This design was run with modified .lib files in place of the original ASAP7 PDK's. Gate delays, capacitances and power were changed (see the excerpt below), so these are not the results of the original ASAP7. The PDK's .lef, .gds and wire RC files are unchanged.

### src/rtl/cmos_pkg.sv
// Shared types and constants for the CMOS sensor configuration path.
package cmos_pkg;

   typedef enum logic [3:0] {
      ST_IDLE,
      ST_PWR,
      ST_FETCH,
      ST_START,
      ST_SHIFT,
      ST_STOP,
      ST_GAP,
      ST_SRST,
      ST_DONE
   } sccb_state_e;

   // One register-table word as delivered by the ROM.
   typedef struct packed {
      logic [7:0] reg_addr;
      logic [7:0] val;
   } sccb_entry_t;

   localparam logic [7:0]  COM7_ADDR      = 8'h12;
   localparam int unsigned SCCB_FRAME_LEN = 27;
   localparam int unsigned SCCB_BIT_W     = 5;
   localparam int unsigned TBL_ADDR_W     = 10;
   localparam logic [7:0]  DEF_DEV_ADDR   = 8'h60;

   // The don't-care 9th bit of each phase sits at frame indices 18, 9 and 0.
   function automatic logic is_ack_bit(input logic [SCCB_BIT_W-1:0] bit_idx);
      return (bit_idx == 5'd18) || (bit_idx == 5'd9) || (bit_idx == 5'd0);
   endfunction

   function automatic logic [SCCB_FRAME_LEN-1:0] build_frame(input logic [7:0] dev,
                                                            input sccb_entry_t ent);
      return {dev, 1'b1, ent.reg_addr, 1'b1, ent.val, 1'b1};
   endfunction

endpackage

### src/rtl/sccb_quarter_tick.sv
// Quarter-bit strobe generator for the SCCB sequencer; held at zero while
// disabled so every enabled stretch starts on a clean quarter boundary.
module sccb_quarter_tick #(
   parameter int unsigned CLK_DIV = 60
) (
   input  logic clk,
   input  logic rst,
   input  logic en,
   output logic tick_c,
   output logic mid_c
);

   localparam int unsigned CNT_W = (CLK_DIV > 1) ? $clog2(CLK_DIV) : 1;
   localparam logic [CNT_W-1:0] CNT_MAX = CNT_W'(CLK_DIV - 1);
   localparam logic [CNT_W-1:0] CNT_MID = CNT_W'(CLK_DIV / 2);

   logic [CNT_W-1:0] cnt_q;

   assign tick_c = en && (cnt_q == CNT_MAX);
   assign mid_c  = en && (cnt_q == CNT_MID);

   always_ff @(posedge clk) begin
      if (rst || !en) begin
         cnt_q <= '0;
      end else if (tick_c) begin
         cnt_q <= '0;
      end else begin
         cnt_q <= cnt_q + CNT_W'(1);
      end
   end

endmodule

### src/rtl/sccb_cfg_ctrl.sv
// SCCB register-table sequencer: power-up settle, one 3-phase write per ROM
// entry, COM7 soft-reset settle, completion pulse. NACK checking: SCCB_ACK_CHECK_EN.
module sccb_cfg_ctrl
   import cmos_pkg::*;
#(
   parameter int unsigned CLK_DIV   = 60,
   parameter int unsigned TABLE_LEN = 192,
   parameter logic [7:0]  DEV_ADDR  = DEF_DEV_ADDR,
   parameter int unsigned PWR_WAIT  = 96000
) (
   input  logic                  clk,
   input  logic                  rst,
   input  logic                  start,
   output logic                  busy,
   output logic                  done,
   output logic                  err,
   output logic [TBL_ADDR_W-1:0] tbl_addr,
   input  logic [15:0]           tbl_data,
   output logic                  sio_c,
   output logic                  sio_d_out,
   output logic                  sio_d_oe,
   input  logic                  sio_d_in
);

   localparam int unsigned WAIT_W = $clog2(PWR_WAIT + 1);
   localparam logic [TBL_ADDR_W-1:0] LAST_ADDR = TBL_ADDR_W'(TABLE_LEN - 1);

   sccb_state_e                 state_q, state_d;
   logic [WAIT_W-1:0]           wait_q, wait_d;
   logic [TBL_ADDR_W-1:0]       addr_q, addr_d;
   logic [SCCB_FRAME_LEN-1:0]   frame_q, frame_d;
   logic [1:0]                  qtr_q, qtr_d;
   logic [SCCB_BIT_W-1:0]       bit_q, bit_d;
   logic                        srst_q, srst_d;
   logic                        last_q, last_d;
   logic                        err_q, err_d;
   logic                        busy_q, busy_d;
   logic                        done_q, done_d;
   logic                        sio_c_q, sio_c_d;
   logic                        sio_d_q, sio_d_d;
   logic                        sio_oe_q, sio_oe_d;
   logic                        qen_c, tick_c, mid_c;
   sccb_entry_t                 ent_c;

   assign ent_c = sccb_entry_t'(tbl_data);
   assign qen_c = state_q inside {ST_START, ST_SHIFT, ST_STOP, ST_GAP};

   sccb_quarter_tick #(
      .CLK_DIV (CLK_DIV)
   ) u_tick (
      .clk    (clk),
      .rst    (rst),
      .en     (qen_c),
      .tick_c (tick_c),
      .mid_c  (mid_c)
   );

   always_ff @(posedge clk) begin
      if (rst) begin
         state_q  <= ST_IDLE;
         wait_q   <= '0;
         addr_q   <= '0;
         frame_q  <= '0;
         qtr_q    <= '0;
         bit_q    <= '0;
         srst_q   <= 1'b0;
         last_q   <= 1'b0;
         err_q    <= 1'b0;
         busy_q   <= 1'b0;
         done_q   <= 1'b0;
         sio_c_q  <= 1'b1;
         sio_d_q  <= 1'b1;
         sio_oe_q <= 1'b1;
      end else begin
         state_q  <= state_d;
         wait_q   <= wait_d;
         addr_q   <= addr_d;
         frame_q  <= frame_d;
         qtr_q    <= qtr_d;
         bit_q    <= bit_d;
         srst_q   <= srst_d;
         last_q   <= last_d;
         err_q    <= err_d;
         busy_q   <= busy_d;
         done_q   <= done_d;
         sio_c_q  <= sio_c_d;
         sio_d_q  <= sio_d_d;
         sio_oe_q <= sio_oe_d;
      end
   end

   // Next state. The table index advances on entry to GAP so the synchronous
   // ROM has the whole gap to present the next word before FETCH latches it.
   always_comb begin
      state_d = state_q;
      wait_d  = wait_q;
      addr_d  = addr_q;
      frame_d = frame_q;
      qtr_d   = qtr_q;
      bit_d   = bit_q;
      srst_d  = srst_q;
      last_d  = last_q;
      err_d   = err_q;
      unique case (state_q)
         ST_IDLE: begin
            if (start) begin
               state_d = ST_PWR;
               wait_d  = WAIT_W'(PWR_WAIT);
               addr_d  = '0;
               err_d   = 1'b0;
            end
         end
         ST_PWR, ST_SRST: begin
            if (wait_q == '0) begin
               state_d = (state_q == ST_SRST && last_q) ? ST_DONE : ST_FETCH;
            end else begin
               wait_d = wait_q - WAIT_W'(1);
            end
         end
         ST_FETCH: begin
            frame_d = build_frame(DEV_ADDR, ent_c);
            srst_d  = (ent_c.reg_addr == COM7_ADDR) && ent_c.val[7];
            last_d  = (addr_q == LAST_ADDR);
            qtr_d   = '0;
            state_d = ST_START;
         end
         ST_START: begin
            if (tick_c) begin
               qtr_d = qtr_q + 2'd1;
               if (qtr_q == 2'd1) begin
                  state_d = ST_SHIFT;
                  qtr_d   = '0;
                  bit_d   = SCCB_BIT_W'(SCCB_FRAME_LEN - 1);
               end
            end
         end
         ST_SHIFT: begin
            if (tick_c) begin
               qtr_d = qtr_q + 2'd1;
               if (qtr_q == 2'd3) begin
                  if (bit_q == '0) begin
                     state_d = ST_STOP;
                  end else begin
                     bit_d = bit_q - SCCB_BIT_W'(1);
                  end
               end
            end
         end
         ST_STOP: begin
            if (tick_c) begin
               qtr_d = qtr_q + 2'd1;
               if (qtr_q == 2'd2) begin
                  state_d = ST_GAP;
                  qtr_d   = '0;
                  if (!last_q) begin
                     addr_d = addr_q + TBL_ADDR_W'(1);
                  end
               end
            end
         end
         ST_GAP: begin
            if (tick_c) begin
               qtr_d = qtr_q + 2'd1;
               if (qtr_q == 2'd3) begin
                  if (srst_q) begin
                     state_d = ST_SRST;
                     wait_d  = WAIT_W'(PWR_WAIT - 1);
                  end else if (last_q) begin
                     state_d = ST_DONE;
                  end else begin
                     state_d = ST_FETCH;
                  end
               end
            end
         end
         ST_DONE: begin
            state_d = ST_IDLE;
         end
         default: begin
            state_d = ST_IDLE;
         end
      endcase
`ifdef SCCB_ACK_CHECK_EN
      // Released 9th bit sampled mid-way through the high half of SIO_C.
      if (state_q == ST_SHIFT && qtr_q == 2'd2 && mid_c && is_ack_bit(bit_q) && sio_d_in) begin
         err_d = 1'b1;
      end
`else
      err_d = 1'b0;
`endif
   end

`ifndef SCCB_ACK_CHECK_EN
   logic unused_c;
   assign unused_c = ^{sio_d_in, mid_c, err_q};
`endif

   // Output values for the coming cycle, registered alongside the state.
   always_comb begin
      busy_d   = !(state_d inside {ST_IDLE, ST_DONE});
      done_d   = (state_d == ST_DONE);
      sio_c_d  = 1'b1;
      sio_d_d  = 1'b1;
      sio_oe_d = 1'b1;
      case (state_d)
         ST_START: begin
            sio_d_d = 1'b0;
         end
         ST_SHIFT: begin
            sio_c_d  = qtr_d[1];
            sio_d_d  = frame_d[bit_d];
            sio_oe_d = !is_ack_bit(bit_d);
         end
         ST_STOP: begin
            sio_c_d = (qtr_d != 2'd0);
            sio_d_d = (qtr_d == 2'd2);
         end
         default: begin
            sio_c_d = 1'b1;
         end
      endcase
   end

   assign busy      = busy_q;
   assign done      = done_q;
`ifdef SCCB_ACK_CHECK_EN
   assign err       = err_q;
`else
   assign err       = 1'b0;
`endif
   assign tbl_addr  = addr_q;
   assign sio_c     = sio_c_q;
   assign sio_d_out = sio_d_q;
   assign sio_d_oe  = sio_oe_q;

endmodule

### config.mk
export PLATFORM = asap7
export DESIGN_NAME = sccb_cfg_ctrl
export DESIGN_NICKNAME = d
export VERILOG_FILES = /design/src/rtl/cmos_pkg.sv /design/src/rtl/sccb_quarter_tick.sv /design/src/rtl/sccb_cfg_ctrl.sv
export SDC_FILE = /design/constraint.sdc
export NUM_CORES = 1
export LEC_CHECK = 0
export ABC_AREA = 1
export BC_NLDM_LIB_FILES = /design/modified/asap7sc7p5t_AO_RVT_FF_nldm_211120.lib /design/modified/asap7sc7p5t_INVBUF_RVT_FF_nldm_220122.lib /design/modified/asap7sc7p5t_OA_RVT_FF_nldm_211120.lib /design/modified/asap7sc7p5t_SIMPLE_RVT_FF_nldm_211120.lib /design/modified/asap7sc7p5t_SEQ_RVT_FF_nldm_220123.lib
export BUFFER_PORTS_ARGS = -buffer_cell BUFx2_ASAP7_75t_R
export CORE_MARGIN = 2
export CORE_UTILIZATION = 50
export CORNER = BC
export CTS_BUF_LIST = BUFx8_ASAP7_75t_R
export DETAILED_ROUTE_END_ITERATION = 10
export PLACE_DENSITY = 0.73
export SLEW_MARGIN = 20
export SYNTH_ARGS = -nofsm -noshare
export SYNTH_HDL_FRONTEND = slang
export SYNTH_SLANG_ARGS = --single-unit
### constraint.sdc
# times in ps, capacitances in fF
create_clock -name clk -period 194 [get_ports clk]
set_input_delay 38.8 -clock clk [delete_from_list [all_inputs] [get_ports clk]]
set_output_delay 38.8 -clock clk [all_outputs]
set_load 5 [all_outputs]
### asap7_excerpts/config.mk
# Excerpt of asap7/config.mk
# The design's config.mk overrides what is set with ?=.
export DONT_USE_CELLS          = *x1p*_ASAP7* *xp*_ASAP7*
export DONT_USE_CELLS          += SDF* ICG*
export MIN_ROUTING_LAYER       ?= M2
export MIN_CLK_ROUTING_LAYER   ?= M4
export MAX_ROUTING_LAYER       ?= M7
### asap7_excerpts/tech.lef
# Excerpt of asap7/lef/asap7_tech_1x_201209.lef
LAYER M2
  TYPE ROUTING ;
  DIRECTION HORIZONTAL ;
  WIDTH 0.018 ;
  PITCH 0.045 0.036 ;
END M2
LAYER M3
  TYPE ROUTING ;
  DIRECTION VERTICAL ;
  PITCH 0.036 ;
  WIDTH 0.018 ;
END M3
LAYER M4
  TYPE ROUTING ;
  DIRECTION HORIZONTAL ;
  PITCH 0.048 ;
  WIDTH 0.024 ;
END M4
LAYER M5
  TYPE ROUTING ;
  DIRECTION VERTICAL ;
  PITCH 0.048 ;
  WIDTH 0.024 ;
END M5
LAYER M6
  TYPE ROUTING ;
  DIRECTION HORIZONTAL ;
  PITCH 0.064 ;
  WIDTH 0.032 ;
END M6
LAYER M7
  TYPE ROUTING ;
  DIRECTION VERTICAL ;
  PITCH 0.064 ;
  WIDTH 0.032 ;
  TYPE ROUTING ;
  DIRECTION VERTICAL ;
END M7
# Excerpt of asap7/lef/asap7sc7p5t_28_R_1x_220121a.lef
SITE asap7sc7p5t
  CLASS CORE ;
  SIZE 0.054 BY 0.270 ;
END asap7sc7p5t
### asap7_excerpts/setRC.tcl
# Excerpt of asap7/setRC.tcl
# Resistance in kohm and capacitance in fF, per um of wire. Final timing uses extracted values instead.
set_layer_rc -layer M2 -resistance 4.62311E-02 -capacitance 1.84542E-01
set_layer_rc -layer M3 -resistance 3.63251E-02 -capacitance 1.53955E-01
set_layer_rc -layer M4 -resistance 2.03083E-02 -capacitance 1.89434E-01
set_layer_rc -layer M5 -resistance 1.93005E-02 -capacitance 1.71593E-01
set_layer_rc -layer M6 -resistance 1.18619E-02 -capacitance 1.76146E-01
set_layer_rc -layer M7 -resistance 1.25311E-02 -capacitance 1.47030E-01
set_wire_rc -signal -resistance 3.23151E-02 -capacitance 1.73323E-01
set_wire_rc -clock -resistance 5.13971E-02 -capacitance 1.44549E-01
### asap7_excerpts/modified/cells.lib
/* modified .lib: these are not the original PDK's values */
/* Excerpt of the modified library that the flow read. It holds, for a selection of cell families,
   the type with the most total area after synthesis (run 1). It also covers part of the worst setup
   path after synthesis (run 1). Some of that path's arcs have their delay table, with only the
   index points near the path's slews and loads. Where several tables fit an arc's edges, the
   slowest sets its delay; tables that set no delay on this path are left out. The other tables are
   samples, cut to their first index points. Units and nominal conditions, the same in each file,
   are given once. Other cells, attributes and tables are omitted. */
/* /design/modified/asap7sc7p5t_AO_RVT_FF_nldm_211120.lib (modified) */
library (asap7sc7p5t_AO_RVT_FF_nldm_211120) {
  delay_model : table_lookup;
  capacitive_load_unit (1,ff);
  leakage_power_unit : "1pW";
  time_unit : "1ps";
  voltage_unit : "1V";
  nom_voltage : 0.77;
  lu_table_template (delay_template_7x7_x1) {
    variable_1 : input_net_transition;
    variable_2 : total_output_net_capacitance;
  }
  cell (AO21x1_ASAP7_75t_R) {
    area : 0.08748;
    leakage_power () {
      value : 176.332;
    }
    pin (Y) {
      direction : output;
      function : "(A1 * A2) + (B)";
    }
    pin (A1) {
      direction : input;
      capacitance : 0.868011;
    }
    pin (A2) {
      direction : input;
      capacitance : 0.887842;
    }
    pin (B) {
      direction : input;
      capacitance : 0.888248;
    }
  }
  cell (AOI21x1_ASAP7_75t_R) {
    area : 0.11664;
    pin (Y) {
      direction : output;
      function : "(!A1 * !B) + (!A2 * !B)";
      timing () {
        related_pin : "B";
        timing_sense : negative_unate;
        timing_type : combinational;
        when : "(A1 * !A2)";
        cell_rise (delay_template_7x7_x1) {
          index_1 ("10, 20, 40");
          index_2 ("2.88, 5.76, 11.52, 23.04");
          values ( \
            "12.0531, 18.1017, 30.0907, 54.0246", \
            "14.6631, 20.7389, 32.6558, 56.5753", \
            "18.939, 25.9685, 37.9958, 61.8788" \
          );
        }
      }
    }
    pin (A1) {
      direction : input;
      capacitance : 1.73571;
    }
    pin (A2) {
      direction : input;
      capacitance : 1.52568;
    }
    pin (B) {
      direction : input;
      capacitance : 1.73827;
    }
  }
}
/* /design/modified/asap7sc7p5t_INVBUF_RVT_FF_nldm_220122.lib (modified) */
library (asap7sc7p5t_INVBUF_RVT_FF_nldm_211120) {
  lu_table_template (delay_template_7x7_x1) {
    variable_1 : input_net_transition;
    variable_2 : total_output_net_capacitance;
  }
  cell (BUFx2_ASAP7_75t_R) {
    area : 0.0729;
    leakage_power () {
      value : 161.78;
    }
    pin (Y) {
      direction : output;
      function : "A";
    }
    pin (A) {
      direction : input;
      capacitance : 0.802088;
    }
  }
  cell (BUFx6f_ASAP7_75t_R) {
    area : 0.1458;
    pin (Y) {
      direction : output;
      function : "A";
      timing () {
        related_pin : "A";
        timing_sense : positive_unate;
        timing_type : combinational;
        cell_rise (delay_template_7x7_x1) {
          index_1 ("40, 80, 160");
          index_2 ("2.88, 5.76, 11.52");
          values ( \
            "14.0727, 15.3909, 17.6393", \
            "17.4509, 18.8473, 21.1708", \
            "21.5662, 23.1229, 25.5769" \
          );
        }
      }
    }
    pin (A) {
      direction : input;
      capacitance : 1.85309;
    }
  }
  cell (INVx1_ASAP7_75t_R) {
    area : 0.04374;
    leakage_power () {
      value : 69.7987;
    }
    pin (Y) {
      direction : output;
      function : "!A";
    }
    pin (A) {
      direction : input;
      capacitance : 0.690553;
    }
  }
  cell (INVx4_ASAP7_75t_R) {
    area : 0.08748;
    pin (Y) {
      direction : output;
      function : "!A";
      timing () {
        related_pin : "A";
        timing_sense : negative_unate;
        timing_type : combinational;
        cell_fall (delay_template_7x7_x1) {
          index_1 ("20, 40, 80");
          index_2 ("2.88, 5.76, 11.52");
          values ( \
            "6.8449, 9.5466, 13.7087", \
            "8.56458, 12.2144, 17.7688", \
            "10.5962, 15.4127, 22.7636" \
          );
        }
      }
    }
    pin (A) {
      direction : input;
      capacitance : 2.61923;
    }
  }
}
/* /design/modified/asap7sc7p5t_OA_RVT_FF_nldm_211120.lib (modified) */
library (asap7sc7p5t_OA_RVT_FF_nldm_211120) {
  lu_table_template (delay_template_7x7_x1) {
    variable_1 : input_net_transition;
    variable_2 : total_output_net_capacitance;
  }
  power_lut_template (power_template_7x7_x1) {
    variable_1 : input_transition_time;
    variable_2 : total_output_net_capacitance;
  }
  cell (OA21x2_ASAP7_75t_R) {
    area : 0.10206;
    leakage_power () {
      value : 184.693;
    }
    pin (Y) {
      direction : output;
      function : "(A1 * B) + (A2 * B)";
      timing () {
        related_pin : "A1";
        timing_sense : positive_unate;
        timing_type : combinational;
        cell_rise (delay_template_7x7_x1) {
          index_1 ("5, 10");
          index_2 ("1.44, 2.88");
          values ( \
            "8.83686, 10.2666", \
            "9.66258, 11.0927" \
          );
        }
      }
      internal_power () {
        related_pin : "B";
        when : "(!A1 * A2)";
        rise_power (power_template_7x7_x1) {
          index_1 ("5, 10, 20");
          index_2 ("1.44, 2.88");
          values ( \
            "0.294063, 0.307672", \
            "0.286072, 0.298778", \
            "0.279631, 0.288723" \
          );
        }
      }
    }
    pin (A1) {
      direction : input;
      capacitance : 0.791497;
    }
    pin (A2) {
      direction : input;
      capacitance : 0.830067;
    }
    pin (B) {
      direction : input;
      capacitance : 0.814491;
    }
  }
}
/* /design/modified/asap7sc7p5t_SIMPLE_RVT_FF_nldm_211120.lib (modified) */
library (asap7sc7p5t_SIMPLE_RVT_FF_nldm_250407) {
  lu_table_template (delay_template_7x7) {
    variable_1 : input_net_transition;
    variable_2 : total_output_net_capacitance;
  }
  power_lut_template (power_template_7x7) {
    variable_1 : input_transition_time;
    variable_2 : total_output_net_capacitance;
  }
  cell (AND2x4_ASAP7_75t_R) {
    area : 0.1458;
    pin (Y) {
      direction : output;
      function : "(A * B)";
      timing () {
        related_pin : "B";
        timing_sense : positive_unate;
        timing_type : combinational;
        cell_rise (delay_template_7x7) {
          index_1 ("20, 40");
          index_2 ("2.88, 5.76, 11.52");
          values ( \
            "12.1166, 13.7962, 16.6867", \
            "14.3619, 16.0649, 19.0064" \
          );
        }
      }
    }
    pin (A) {
      direction : input;
      capacitance : 1.09444;
    }
    pin (B) {
      direction : input;
      capacitance : 1.05468;
    }
  }
  cell (AND3x1_ASAP7_75t_R) {
    area : 0.08748;
    cell_leakage_power : 107.685;
    leakage_power () {
      value : 107.685;
    }
    pin (Y) {
      direction : output;
      function : "(A * B * C)";
      internal_power () {
        related_pin : "C";
        rise_power (power_template_7x7) {
          index_1 ("5, 10, 20");
          index_2 ("0.72, 1.44, 2.88");
          values ( \
            "0.354882, 0.36452, 0.376149", \
            "0.344418, 0.353952, 0.365617", \
            "0.334709, 0.340946, 0.351338" \
          );
        }
      }
    }
    pin (A) {
      direction : input;
      capacitance : 0.633722;
    }
    pin (B) {
      direction : input;
      capacitance : 0.594074;
    }
    pin (C) {
      direction : input;
      capacitance : 0.626054;
    }
  }
  cell (NAND2x1_ASAP7_75t_R) {
    area : 0.08748;
    cell_leakage_power : 124.869;
    leakage_power () {
      value : 124.869;
    }
    pin (Y) {
      direction : output;
      function : "(!A) + (!B)";
      timing () {
        related_pin : "A";
        timing_sense : negative_unate;
        timing_type : combinational;
        cell_rise (delay_template_7x7) {
          index_1 ("5, 10");
          index_2 ("0.72, 1.44, 2.88");
          values ( \
            "6.4366, 8.09848, 11.3289", \
            "7.797, 9.46881, 12.7212" \
          );
        }
      }
    }
    pin (A) {
      direction : input;
      capacitance : 1.10056;
    }
    pin (B) {
      direction : input;
      capacitance : 1.10216;
    }
  }
  cell (NOR2x1_ASAP7_75t_R) {
    area : 0.08748;
    cell_leakage_power : 105.508;
    leakage_power () {
      value : 105.508;
    }
    pin (Y) {
      direction : output;
      function : "(!A * !B)";
    }
    pin (A) {
      direction : input;
      capacitance : 1.10033;
    }
    pin (B) {
      direction : input;
      capacitance : 1.11523;
    }
  }
  cell (NOR2x2_ASAP7_75t_R) {
    area : 0.1458;
    pin (Y) {
      direction : output;
      function : "(!A * !B)";
      timing () {
        related_pin : "B";
        timing_sense : negative_unate;
        timing_type : combinational;
        cell_rise (delay_template_7x7) {
          index_1 ("20, 40, 80");
          index_2 ("2.88, 5.76");
          values ( \
            "11.3158, 15.5476", \
            "14.332, 19.8716", \
            "18.3346, 25.5854" \
          );
        }
      }
    }
    pin (A) {
      direction : input;
      capacitance : 2.12939;
    }
    pin (B) {
      direction : input;
      capacitance : 2.24885;
    }
  }
  cell (OR5x1_ASAP7_75t_R) {
    area : 0.11664;
    cell_leakage_power : 107.088;
    leakage_power () {
      value : 107.088;
    }
    pin (Y) {
      direction : output;
      function : "(A) + (B) + (C) + (D) + (E)";
      timing () {
        related_pin : "A";
        timing_sense : positive_unate;
        timing_type : combinational;
        cell_rise (delay_template_7x7) {
          index_1 ("5, 10");
          index_2 ("0.72, 1.44");
          values ( \
            "9.48009, 11.1739", \
            "10.6814, 12.3749" \
          );
        }
      }
    }
    pin (A) {
      direction : input;
      capacitance : 0.697828;
    }
    pin (B) {
      direction : input;
      capacitance : 0.642648;
    }
    pin (C) {
      direction : input;
      capacitance : 0.640183;
    }
    pin (D) {
      direction : input;
      capacitance : 0.640682;
    }
    pin (E) {
      direction : input;
      capacitance : 0.690828;
    }
  }
  cell (TIELOx1_ASAP7_75t_R) {
    area : 0.04374;
    cell_leakage_power : 1.71502;
    leakage_power () {
      value : 1.71502;
    }
    pin (L) {
      direction : output;
      function : "0";
    }
  }
  cell (XNOR2x2_ASAP7_75t_R) {
    area : 0.16038;
    cell_leakage_power : 243.897;
    leakage_power () {
      value : 243.897;
    }
    pin (Y) {
      direction : output;
      function : "(A * B) + (!A * !B)";
      timing () {
        related_pin : "A";
        timing_sense : non_unate;
        timing_type : combinational;
        cell_rise (delay_template_7x7) {
          index_1 ("5, 10, 20");
          index_2 ("1.44, 2.88");
          values ( \
            "13.8927, 15.4118", \
            "14.6668, 16.1895", \
            "16.0216, 17.5425" \
          );
        }
      }
    }
    pin (A) {
      direction : input;
      capacitance : 1.42856;
    }
    pin (B) {
      direction : input;
      capacitance : 1.33893;
    }
  }
}
/* /design/modified/asap7sc7p5t_SEQ_RVT_FF_nldm_220123.lib (modified) */
library (asap7sc7p5t_SEQ_RVT_FF_nldm_220123) {
  lu_table_template (delay_template_7x7) {
    variable_1 : input_net_transition;
    variable_2 : total_output_net_capacitance;
  }
  power_lut_template (passive_power_template_7x1) {
    variable_1 : input_transition_time;
  }
  cell (DFFHQNx1_ASAP7_75t_R) {
    area : 0.2916;
    leakage_power () {
      value : 200.428;
    }
    pin (QN) {
      direction : output;
      function : "IQN";
      timing () {
        related_pin : "CLK";
        timing_sense : non_unate;
        timing_type : rising_edge;
        cell_fall (delay_template_7x7) {
          index_1 ("5, 10, 20");
          index_2 ("2.88, 5.76, 11.52");
          values ( \
            "35.3307, 42.8617, 55.4226", \
            "36.6307, 44.1609, 56.7094", \
            "38.9342, 46.4668, 59.041" \
          );
        }
      }
    }
    pin (CLK) {
      direction : input;
      capacitance : 0.51157;
      internal_power () {
        when : "(!D * !QN)";
        fall_power (passive_power_template_7x1) {
          index_1 ("5, 10");
          values ( \
            "0.934321, 0.926779" \
          );
        }
      }
    }
    pin (D) {
      direction : input;
      capacitance : 0.608923;
    }
    ff (IQN,IQNN) {
      clocked_on : "CLK";
      next_state : "!D";
    }
  }
}
# results with the modified .lib
# Cells and area after synthesis (run 1), for the excerpt's cell types
# synth_cells_by_type
cell_type	n	total_area_um2
DFFHQNx1	77	22.453
OA21x2	54	5.511
AND3x1	62	5.424
NOR2x1	60	5.249
AO21x1	48	4.199
INVx1	63	2.756
AOI21x1	21	2.449
NAND2x1	22	1.925
BUFx2	16	1.166
BUFx6f	5	0.729
XNOR2x2	3	0.481
AND2x4	2	0.292
NOR2x2	2	0.292
OR5x1	2	0.233
INVx4	1	0.087
TIELOx1	1	0.044
other types (17)	130	13.574
total	569	66.864

# Worst setup path after synthesis (run 1), arc by arc
# Ideal clock, no wire load.
# synth_launch
kind	reg-to-reg
launch_clock_arrival_ps	0.0
# synth_path_arcs
cell_type	arc	edge_in_out	input_slew_ps	output_load_fF	cell_delay_ps
DFFHQNx1	CLK->QN	rise->fall	0.0	7.06	44.4
NOR2x2	B->Y	fall->rise	37.6	4.80	17.6
AND2x4	B->Y	rise->rise	23.2	2.59	12.3
AO21x2	B->Y	rise->rise	5.5	8.66	18.2
INVx4	A->Y	rise->fall	24.1	6.34	10.5
AND3x1	A->Y	fall->fall	13.0	0.89	8.7
AO21x1	B->Y	fall->fall	4.8	1.73	14.7
AOI21x1	B->Y	fall->rise	10.1	8.52	23.9
BUFx6f	A->Y	rise->rise	44.1	7.96	16.6
OA21x2	B->Y	rise->rise	9.3	1.61	9.7
OA21x2	A1->Y	rise->rise	5.2	0.81	8.3
OA21x2	B->Y	rise->rise	4.0	0.61	8.2
# synth_capture
t_arrival_ps	193.0
required_ps	181.5
path_slack_ps	-11.5

# results with the modified .lib
==> impl_metrics.env, run 1 <==
export IMPL_cp_arrival_ps=221
export IMPL_fillers=692
export IMPL_root_buffer="BUFx8"
export IMPL_core_sq_um=130.4
export IMPL_synth_cells=569
export IMPL_async_reset_ff_frac=0
export IMPL_die_h_um=15.56
export IMPL_n_antenna_cell=0
export IMPL_max_freq_mhz=5155
export IMPL_path_clk_slew_ps=11
export IMPL_setup_viol=0
export IMPL_power_total_uw=2311
export IMPL_cp_end_kind="flip-flop"
export IMPL_ctsHoldBuffers=0
export IMPL_via_per_inst=6.712
export IMPL_hold_viol=0
export IMPL_initial_core_util=0.5126
export IMPL_cp_start_kind="flip-flop"
export IMPL_path_cells="BUFx6f, INVx2, AND3x2, BUFx10, NOR2x2, AO21x1, AOI21x1, NOR2x1, OAI21x1, AND2x2, AND3x1, OAI21x1"
export IMPL_ios=36
export IMPL_drc_errors=0
export IMPL_grt_usage=0.06622
export IMPL_die_x_um=15.56
export IMPL_synth_cell_type_count=33
export IMPL_place_congestion=0.5557
export IMPL_min_path_type="input port to flip-flop"
export IMPL_slowest_stage="DFFHQNx2"
export IMPL_slew_headroom=0.7834
export IMPL_critical_path_max_fanout=28
export IMPL_syn_avg_cell_area_sq_um=0.1175
export IMPL_dieArea_sq_um=242.2
export IMPL_wl_um=1313
export IMPL_timing_hold_ws_ps=24.43
export IMPL_multiInputGateArea_sq_um=39.96
export IMPL_min_from="tbl_data[9]"
export IMPL_clk_latency_ps=33
export IMPL_ant_nets=0
export IMPL_wl_per_cell_um=1.767
export IMPL_crit_type="flip-flop to flip-flop"
export IMPL_finalNonFillerCells=743
export IMPL_synth_top_cell_area_share=0.3358
export IMPL_ys_seq_area_frac=0.3358
export IMPL_synth_ff_type="DFFHQNx1"
export IMPL_syn_area_sq_um=66.86
export IMPL_grt_first_pass_wirelength_um=2148
export IMPL_grt_ovfl_total=0
export IMPL_max_stage_delay_ps=41
export IMPL_tritoncts="built"
export IMPL_rsz0062_at_grt="true"
export IMPL_final_cell_mix="DFFHQNx1 (76), INVx1 (61), AND2x2 (59), AND3x1 (59), NOR2x1 (56)"
export IMPL_tightest_slew_ps=69.30
export IMPL_numCtsBuffers=9
export IMPL_first_pass_iters=4
export IMPL_slew_violations=0
export IMPL_irDropWorstVdd_mv=9.565
export IMPL_p_leak_uw=0.09863
export IMPL_finalCritPeriodShare=0.9999
export IMPL_ys_top_cells_by_area="DFFHQNx1 (34%), OA21x2 (8.2%), AND3x1 (8.1%)"
export IMPL_setup_tns_final_ps=0
export IMPL_drive_gt1_frac=0.3991
export IMPL_cap_violations=0
export IMPL_status="complete, no violations"
export IMPL_clock_skew_final_ps=3.246
export IMPL_h_tree_depth=3
export IMPL_dp_cells=720
export IMPL_final_core_util=0.6024
export IMPL_row_count=42
export IMPL_initialDrtViolationCount=128
export IMPL_r2r_start="state_q[1]"
export IMPL_synth_largest_area_cell="DFFHQNx1"
export IMPL_numPortBuffers=33
export IMPL_clockBufferDepth=2
export IMPL_cp_startpoint="state_q[1]"
export IMPL_via_count=4987
export IMPL_critical_path_required_ps=221
export IMPL_grt_max_degree=29
export IMPL_path_common_cell="OAI21x1"
export IMPL_min_period_ps=194.0
export IMPL_syn_to_final_growth_pct=17.51
export IMPL_ff_latch_area_sq_um=22.47
export IMPL_yosysWarnings=1
export IMPL_ys_seq_elements=77
export IMPL_dpl_hpwl_um=976
export IMPL_finalNetCount=674
export IMPL_p_per_area_mw_per_mm2=29410
export IMPL_final_common_cell="DFFHQNx1"
export IMPL_clock_sinks=77
export IMPL_synthesis_nets=589
export IMPL_grt_pass1_vias=4689
path summary, 6_finish.rpt:
kind / endpoint / slack, ps / depth (start not counted)
min reg2reg: frame_q[18] / 32 / 1
max reg2reg: sio_d_out / 0.02 / 12
min: frame_q[11] / 24 / 4
max: sio_d_out / 0.02 / 12
metal layers:
layer / wire [um] / GRT usage / up-vias
M7: 0 / 0 / -
M6: 0 / 0 / 0
M5: 40 / 0.02199 / 0
M4: 113 / 0.02193 / 28
M3: 623 / 0.1253 / 221
M2: 536 / 0.1536 / 2674
M1: - / - / 2064
synthesized netlist by cell type (2+ instances only):
master     n
AND2x2    61
AND2x4     2
AND3x1    62
AND4x1    10
AO21x1    48
AO32x1     2
AOI21x1   21
BUFx2     16
BUFx3      2
BUFx6f     5
DFFHQNx1  77
INVx1     63
NAND2x1   22
NAND3x1    3
NOR2x1    60
NOR2x2     2
OA211x2    5
OA21x2    54
OAI21x1   35
OR5x1      2
XNOR2x2    3
XOR2x2     3
metrics by stage:
stage	setup slack (ps)	instance area, sq um
floorplan	-7.453	66.98
global placement	-1.796	75.07
detailed placement	-3.471	75.07
CTS	0.4008	77.51
global route	-2.721	78.57
finish	0.02473	78.57
worst max-delay path: cells and delay by family (launching register included):
kind | cells | cell delay, ps
AND/OR/NAND/NOR | 5 | 61
AO/OA/AOI/OAI | 4 | 36
buffers and inverters | 3 | 33
flip-flops | 1 | 41
cell type report:
cell class	instances	area share
inverters	66	0.03860
multi-input cells	403	0.5086
tie cells	1	0.0005567
clock buffers	10	0.02227
repair inverters	1	0.0007423
flip-flops and latches	77	0.2860
repair buffers	95	0.1063
well taps	84	0.03117
clock inverters	6	0.005752
repair_timing:
action	4_1_cts	5_1_grt
pin swaps	0	4
gates cloned	1	1
endpoints found under the setup margin	1	15
gates resized for setup	3	16
setup buffers	0	5
cell families after synthesis:
logic type | count (synthesis) | synth area share
other | 1 | 0.0006542
and+or+nand+nor | 228 | 0.3107
xor gates and xnor gates | 6 | 0.01439
buffers and inverters | 89 | 0.07545
AOI/OAI and AO/OA | 168 | 0.2630
DFF | 77 | 0.3358
registers in the layout, summed over array words and instances, names as in the netlist, 2 cells and up:
name,cells
frame_q,27
wait_q,17
tbl_addr,10
u_tick.cnt_q,6
bit_q,5
state_q,3
qtr_q,2
report_power, final:
| group | switching (uW) | leakage [uW] | internal, uW | total, uW |
|---|---|---|---|---|
| Clock | 246 | 0.00349 | 397 | 644 |
| Sequential | 41.2 | 0.0167 | 879 | 920 |
| Combinational | 344 | 0.0784 | 403 | 747 |
| Total | 632 | 0.0986 | 1680 | 2310 |
Power figures use the tool's default switching activity.
==> run 2: changes to the inputs <==
==> constraint.sdc (replaced) <==
# times in ps, capacitances in fF
create_clock -name clk -period 194 [get_ports clk]
set_input_delay 29.1 -clock clk [delete_from_list [all_inputs] [get_ports clk]]
set_output_delay 29.1 -clock clk [all_outputs]
set_load 5 [all_outputs]
# results with the modified .lib
==> impl_metrics.env, run 2 (synthesis gave the netlist of run 1 again) <==
export IMPL_core_sq_um=130.4
export IMPL_rsz0062_at_grt="true"
export IMPL_grt_ovfl_total=0
export IMPL_slew_violations=0
export IMPL_initial_core_util=0.5126
export IMPL_tightest_slew_ps=67.93
export IMPL_max_freq_mhz=5222
export IMPL_drive_gt1_frac=0.4006
export IMPL_via_per_inst=6.643
export IMPL_largest_reg_flops=27
export IMPL_place_ws_ps=-3.683
export IMPL_die_h_um=15.56
export IMPL_clk_latency_ps=33
export IMPL_tritoncts="built"
export IMPL_drc_errors=0
export IMPL_critical_path_max_fanout=8
export IMPL_wl_um=1302
export IMPL_first_pass_iters=4
export IMPL_grt_pass1_vias=4666
export IMPL_final_cell_mix="DFFHQNx1 (76), INVx1 (61), AND2x2 (60)"
export IMPL_root_buffer="BUFx8"
export IMPL_numPortBuffers=33
export IMPL_min_period_ps=191.5
export IMPL_timing_hold_ws_ps=15.63
export IMPL_p_leak_uw=0.09783
export IMPL_dieArea_sq_um=242.2
export IMPL_cp_end_kind="flip-flop"
export IMPL_path_clk_slew_ps=11
export IMPL_ios=36
export IMPL_row_count=42
export IMPL_via_count=4936
export IMPL_grt_usage=0.06562
export IMPL_p_per_area_mw_per_mm2=29290
export IMPL_cp_arrival_ps=217
export IMPL_place_area_sq_um=75.04
export IMPL_setup_tns_final_ps=0
export IMPL_place_congestion=0.5695
export IMPL_power_total_uw=2303
export IMPL_initialDrtViolationCount=185
export IMPL_slew_headroom=0.7877
export IMPL_regMostFlops="frame_q"
export IMPL_crit_type="flip-flop to flip-flop"
export IMPL_hold_viol=0
export IMPL_finalNetCount=674
export IMPL_h_tree_depth=3
export IMPL_syn_to_final_growth_pct=17.60
export IMPL_grt_max_degree=47
export IMPL_clockBufferDepth=2
export IMPL_final_common_cell="DFFHQNx1"
export IMPL_ant_nets=0
export IMPL_die_x_um=15.56
export IMPL_critical_path_required_ps=219
export IMPL_status="complete, no violations"
export IMPL_ctsHoldBuffers=0
export IMPL_setup_viol=0
export IMPL_cp_start_kind="flip-flop"
export IMPL_finalCritPeriodShare=0.9870
export IMPL_final_area_sq_um=78.63
export IMPL_irDropWorstVdd_mv=10.36
export IMPL_cap_violations=0
export IMPL_numCtsBuffers=9
export IMPL_clock_sinks=77
export IMPL_n_antenna_cell=0
export IMPL_grt_first_pass_wirelength_um=2123
export IMPL_wl_per_cell_um=1.752
export IMPL_worst_slack_ps=2.517
export IMPL_min_path_type="input port to flip-flop"
export IMPL_dpl_hpwl_um=976.2
export IMPL_clock_skew_final_ps=2.883
[run 2: final cells by class]
class,count,area [sq um]
timing repair buffer,95,8.354
clock inverter,7,0.7873
multi-input combinational,403,39.88
tie,1,0.04374
clock buffer,9,1.575
sequential,77,22.47
timing repair inverter,1,0.05832
inverter,66,3.018
tap,84,2.449
fill,708,51.80
[run 2: per-stage QoR]
step | cells | util
floorplan | 569 | -
global placement | 719 | 0.5753
detailed placement | 719 | 0.5753
CTS | 736 | 0.5948
global route | 743 | 0.6028
finish | 743 | 0.6028
[run 2: power breakdown]
part / switching [uW] / leakage [uW] / total [uW] / internal, uW
combinational: 347 / 0.0777 / 762 / 416
sequential: 40.7 / 0.0167 / 920 / 879
clock: 252 / 0.00345 / 621 / 368
total: 640 / 0.0978 / 2300 / 1660
[run 2: critical path, cell delays in order (launching register included)]
cell and delay (ps):
DFFHQNx1 37, AND2x2 16, NAND2x2 12, OAI21x1 13
AND2x2 14, AND2x2 11, OAI21x1 14, BUFx6f 15
AND3x1 13, OA21x2 9, OAI21x1 3, AND2x2 9
AND3x1 8, OAI21x1 5
[run 2: path summary, 6_finish.rpt]
| path | cells past startpoint | end | from | slack (ps) |
|---|---|---|---|---|
| min | 4 | frame_q[11] | tbl_data[9] | 16 |
| max reg2reg | 13 | sio_d_out | done | 3 |
| max | 13 | sio_d_out | done | 3 |
| min reg2reg | 1 | frame_q[18] | frame_q[18] | 32 |
[run 2: what timing repair did]
item	CTS	global route
endpoints found under the setup margin	1	15
pin swaps	0	3
cloned	1	1
setup buffers	0	6
hold endpoints to repair	0	0
resized for setup	1	14
[run 2: routing by layer]
layer / wire length, um / vias up / global-route usage
M5: 33 / 0 / 0.02049
M6: 0 / 0 / 0
M2: 522 / 2636 / 0.1482
M7: 0 / - / 0
M3: 626 / 203 / 0.1287
M1: - / 2064 / -
M4: 119 / 33 / 0.02145
==> run 3: changes to the inputs <==
--- a/config.mk
+++ b/config.mk
@@ -17,4 +17,6 @@
 export SLEW_MARGIN = 20
 export SYNTH_ARGS = -nofsm -noshare
 export SYNTH_HDL_FRONTEND = slang
+export SYNTH_HIERARCHICAL = 1
+export SYNTH_MINIMUM_KEEP_SIZE = 0
 export SYNTH_SLANG_ARGS = --single-unit
# results with the modified .lib
==> impl_metrics.env, run 3 <==
export IMPL_max_stage_delay_ps=43
export IMPL_die_h_um=15.60
export IMPL_grt_pass1_vias=4533
export IMPL_slew_headroom=0.8162
export IMPL_dp_cells=713
export IMPL_finalCritPeriodShare=1.152
export IMPL_min_path_type="input port to flip-flop"
export IMPL_finalNetCount=667
export IMPL_path_common_cell="OAI21x1"
export IMPL_n_antenna_cell=0
export IMPL_clock_sinks=77
export IMPL_hold_viol=0
export IMPL_drive_gt1_frac=0.4632
export IMPL_max_freq_mhz=4474
export IMPL_dpl_hpwl_um=978.3
export IMPL_grt_ovfl_total=0
export IMPL_initialDrtViolationCount=62
export IMPL_min_period_ps=223.5
export IMPL_syn_to_final_growth_pct=18.72
export IMPL_irDropWorstVdd_mv=10.32
export IMPL_place_congestion=0.5851
export IMPL_rsz0062_at_grt="true"
export IMPL_tritoncts="built"
export IMPL_synthesis_nets=578
export IMPL_yosysWarnings=33
export IMPL_first_pass_iters=3
export IMPL_regMostFlops="frame_q"
export IMPL_final_common_cell="DFFHQNx1"
export IMPL_wl_per_cell_um=1.728
export IMPL_timing_hold_ws_ps=7.489
export IMPL_cap_violations=0
export IMPL_grt_max_degree=41
export IMPL_final_cell_mix="DFFHQNx1 (73), AND2x2 (61), BUFx3 (58)"
export IMPL_setup_viol=6
export IMPL_cp_end_kind="flip-flop"
export IMPL_critical_path_max_fanout=8
export IMPL_cp_start_kind="flip-flop"
export IMPL_via_per_inst=6.549
export IMPL_wl_um=1272
export IMPL_critical_path_required_ps=219
export IMPL_status="finished, violations left"
export IMPL_syn_avg_cell_area_sq_um=0.1206
export IMPL_clk_latency_ps=33
export IMPL_ant_nets=0
export IMPL_ctsHoldBuffers=0
export IMPL_numCtsBuffers=9
export IMPL_finalNonFillerCells=736
export IMPL_die_x_um=15.60
export IMPL_drc_errors=0
export IMPL_ios=36
export IMPL_synth_cells=558
export IMPL_root_buffer="BUFx8"
export IMPL_core_sq_um=130.4
export IMPL_via_count=4820
export IMPL_worst_slack_ps=-29.50
export IMPL_crit_type="flip-flop to flip-flop"
export IMPL_violations="negative setup slack"
export IMPL_row_count=42
export IMPL_dieArea_sq_um=243.4
export IMPL_grt_usage=0.06541
export IMPL_path_clk_slew_ps=10
export IMPL_syn_area_sq_um=67.30
export IMPL_initial_core_util=0.5160
export IMPL_power_total_uw=1754
export IMPL_cp_arrival_ps=249
export IMPL_clock_skew_final_ps=2.279
export IMPL_slew_violations=0
export IMPL_p_leak_uw=0.1006
export IMPL_h_tree_depth=3
export IMPL_place_area_sq_um=76.36
export IMPL_clockBufferDepth=2
export IMPL_largest_reg_flops=27
export IMPL_slowest_stage="DFFHQNx2"
export IMPL_path_cells="AND2x4, NAND2x2, OAI21x1, AND2x4, NAND2x2, NOR2x2, AND2x4, NAND2x2, INVx3, NAND2x2, OAI21x1, NOR2x2, BUFx3, INVx6, AO21x1, OA21x2, OAI21x1, OAI21x1, OAI21x1"
export IMPL_numPortBuffers=33
export IMPL_p_per_area_mw_per_mm2=21950
export IMPL_grt_first_pass_wirelength_um=2106
export IMPL_tightest_slew_ps=58.83
export IMPL_final_area_sq_um=79.90
run 3: cell count changes in the layout (fill, tap and decap cells not counted), sizes merged, moves of 4 or more:
| cell | delta |
|---|---|
| AOI21 | -12 |
| AO21 | -19 |
| OA211 | +9 |
| BUF | +4 |
| INV | -4 |
| AND3 | -19 |
| NOR2 | -7 |
| NAND2 | +32 |
| OAI21 | +4 |
run 3: worst max-delay path: cells and delay by family (launching register included):
kind                   cells  cell delay, ps
buffers and inverters      3              29
and+or+nand+nor            9              88
DFF                        1              43
AOI/OAI and AO/OA          7              51
run 3: power by group:
part	internal, uW	leakage, uW	switching, uW
sequential	809	0.0169	21.0
clock	369	0.00348	252
combinational	162	0.0802	142
total	1340	0.101	414
run 3: final cells by class:
class / instances / area, sq um
flip-flops and latches: 77 / 22.51
inverters: 63 / 3.120
repair buffers: 99 / 8.646
clock buffers: 9 / 1.575
clock inverters: 7 / 0.8019
multi-input cells: 396 / 40.75
well taps: 84 / 2.449
tie cells: 1 / 0.04374
fillers: 705 / 50.53
run 3: path summary, 6_finish.rpt:
check                                  from          end  slack [ps]  cells after the start
worst max-delay path             state_q[2]    sio_d_out         -29                     19
worst min-delay path            tbl_data[0]   frame_q[1]           7                      3
worst max register to register   state_q[2]    sio_d_out         -29                     19
worst min register to register  frame_q[25]  frame_q[25]          34                      2
run 3: stage by stage:
stage / setup WS [ps] / utilization / TNS [ps]
finish: -29.50 / 0.6126 / -124.1
global route: -36.98 / 0.6126 / -200.2
CTS: -29.80 / 0.6070 / -124.5
detailed placement: -39.19 / 0.5854 / -137.1
global placement: -34.98 / 0.5854 / -117.2
floorplan: -59.69 / - / -428.8
run 3: layer usage:
metal	wire length (um)	global-route usage
M2	512	0.1490
M3	608	0.1239
M4	105	0.02104
M5	45	0.02587
M6	0	0
M7	0	0
run 3: what timing repair did:
action / in CTS / in global routing
cloned: 0 / 1
pin swaps: 2 / 11
setup buffers: 3 / 3
setup endpoints to repair: 6 / 21
gates resized for setup: 6 / 7
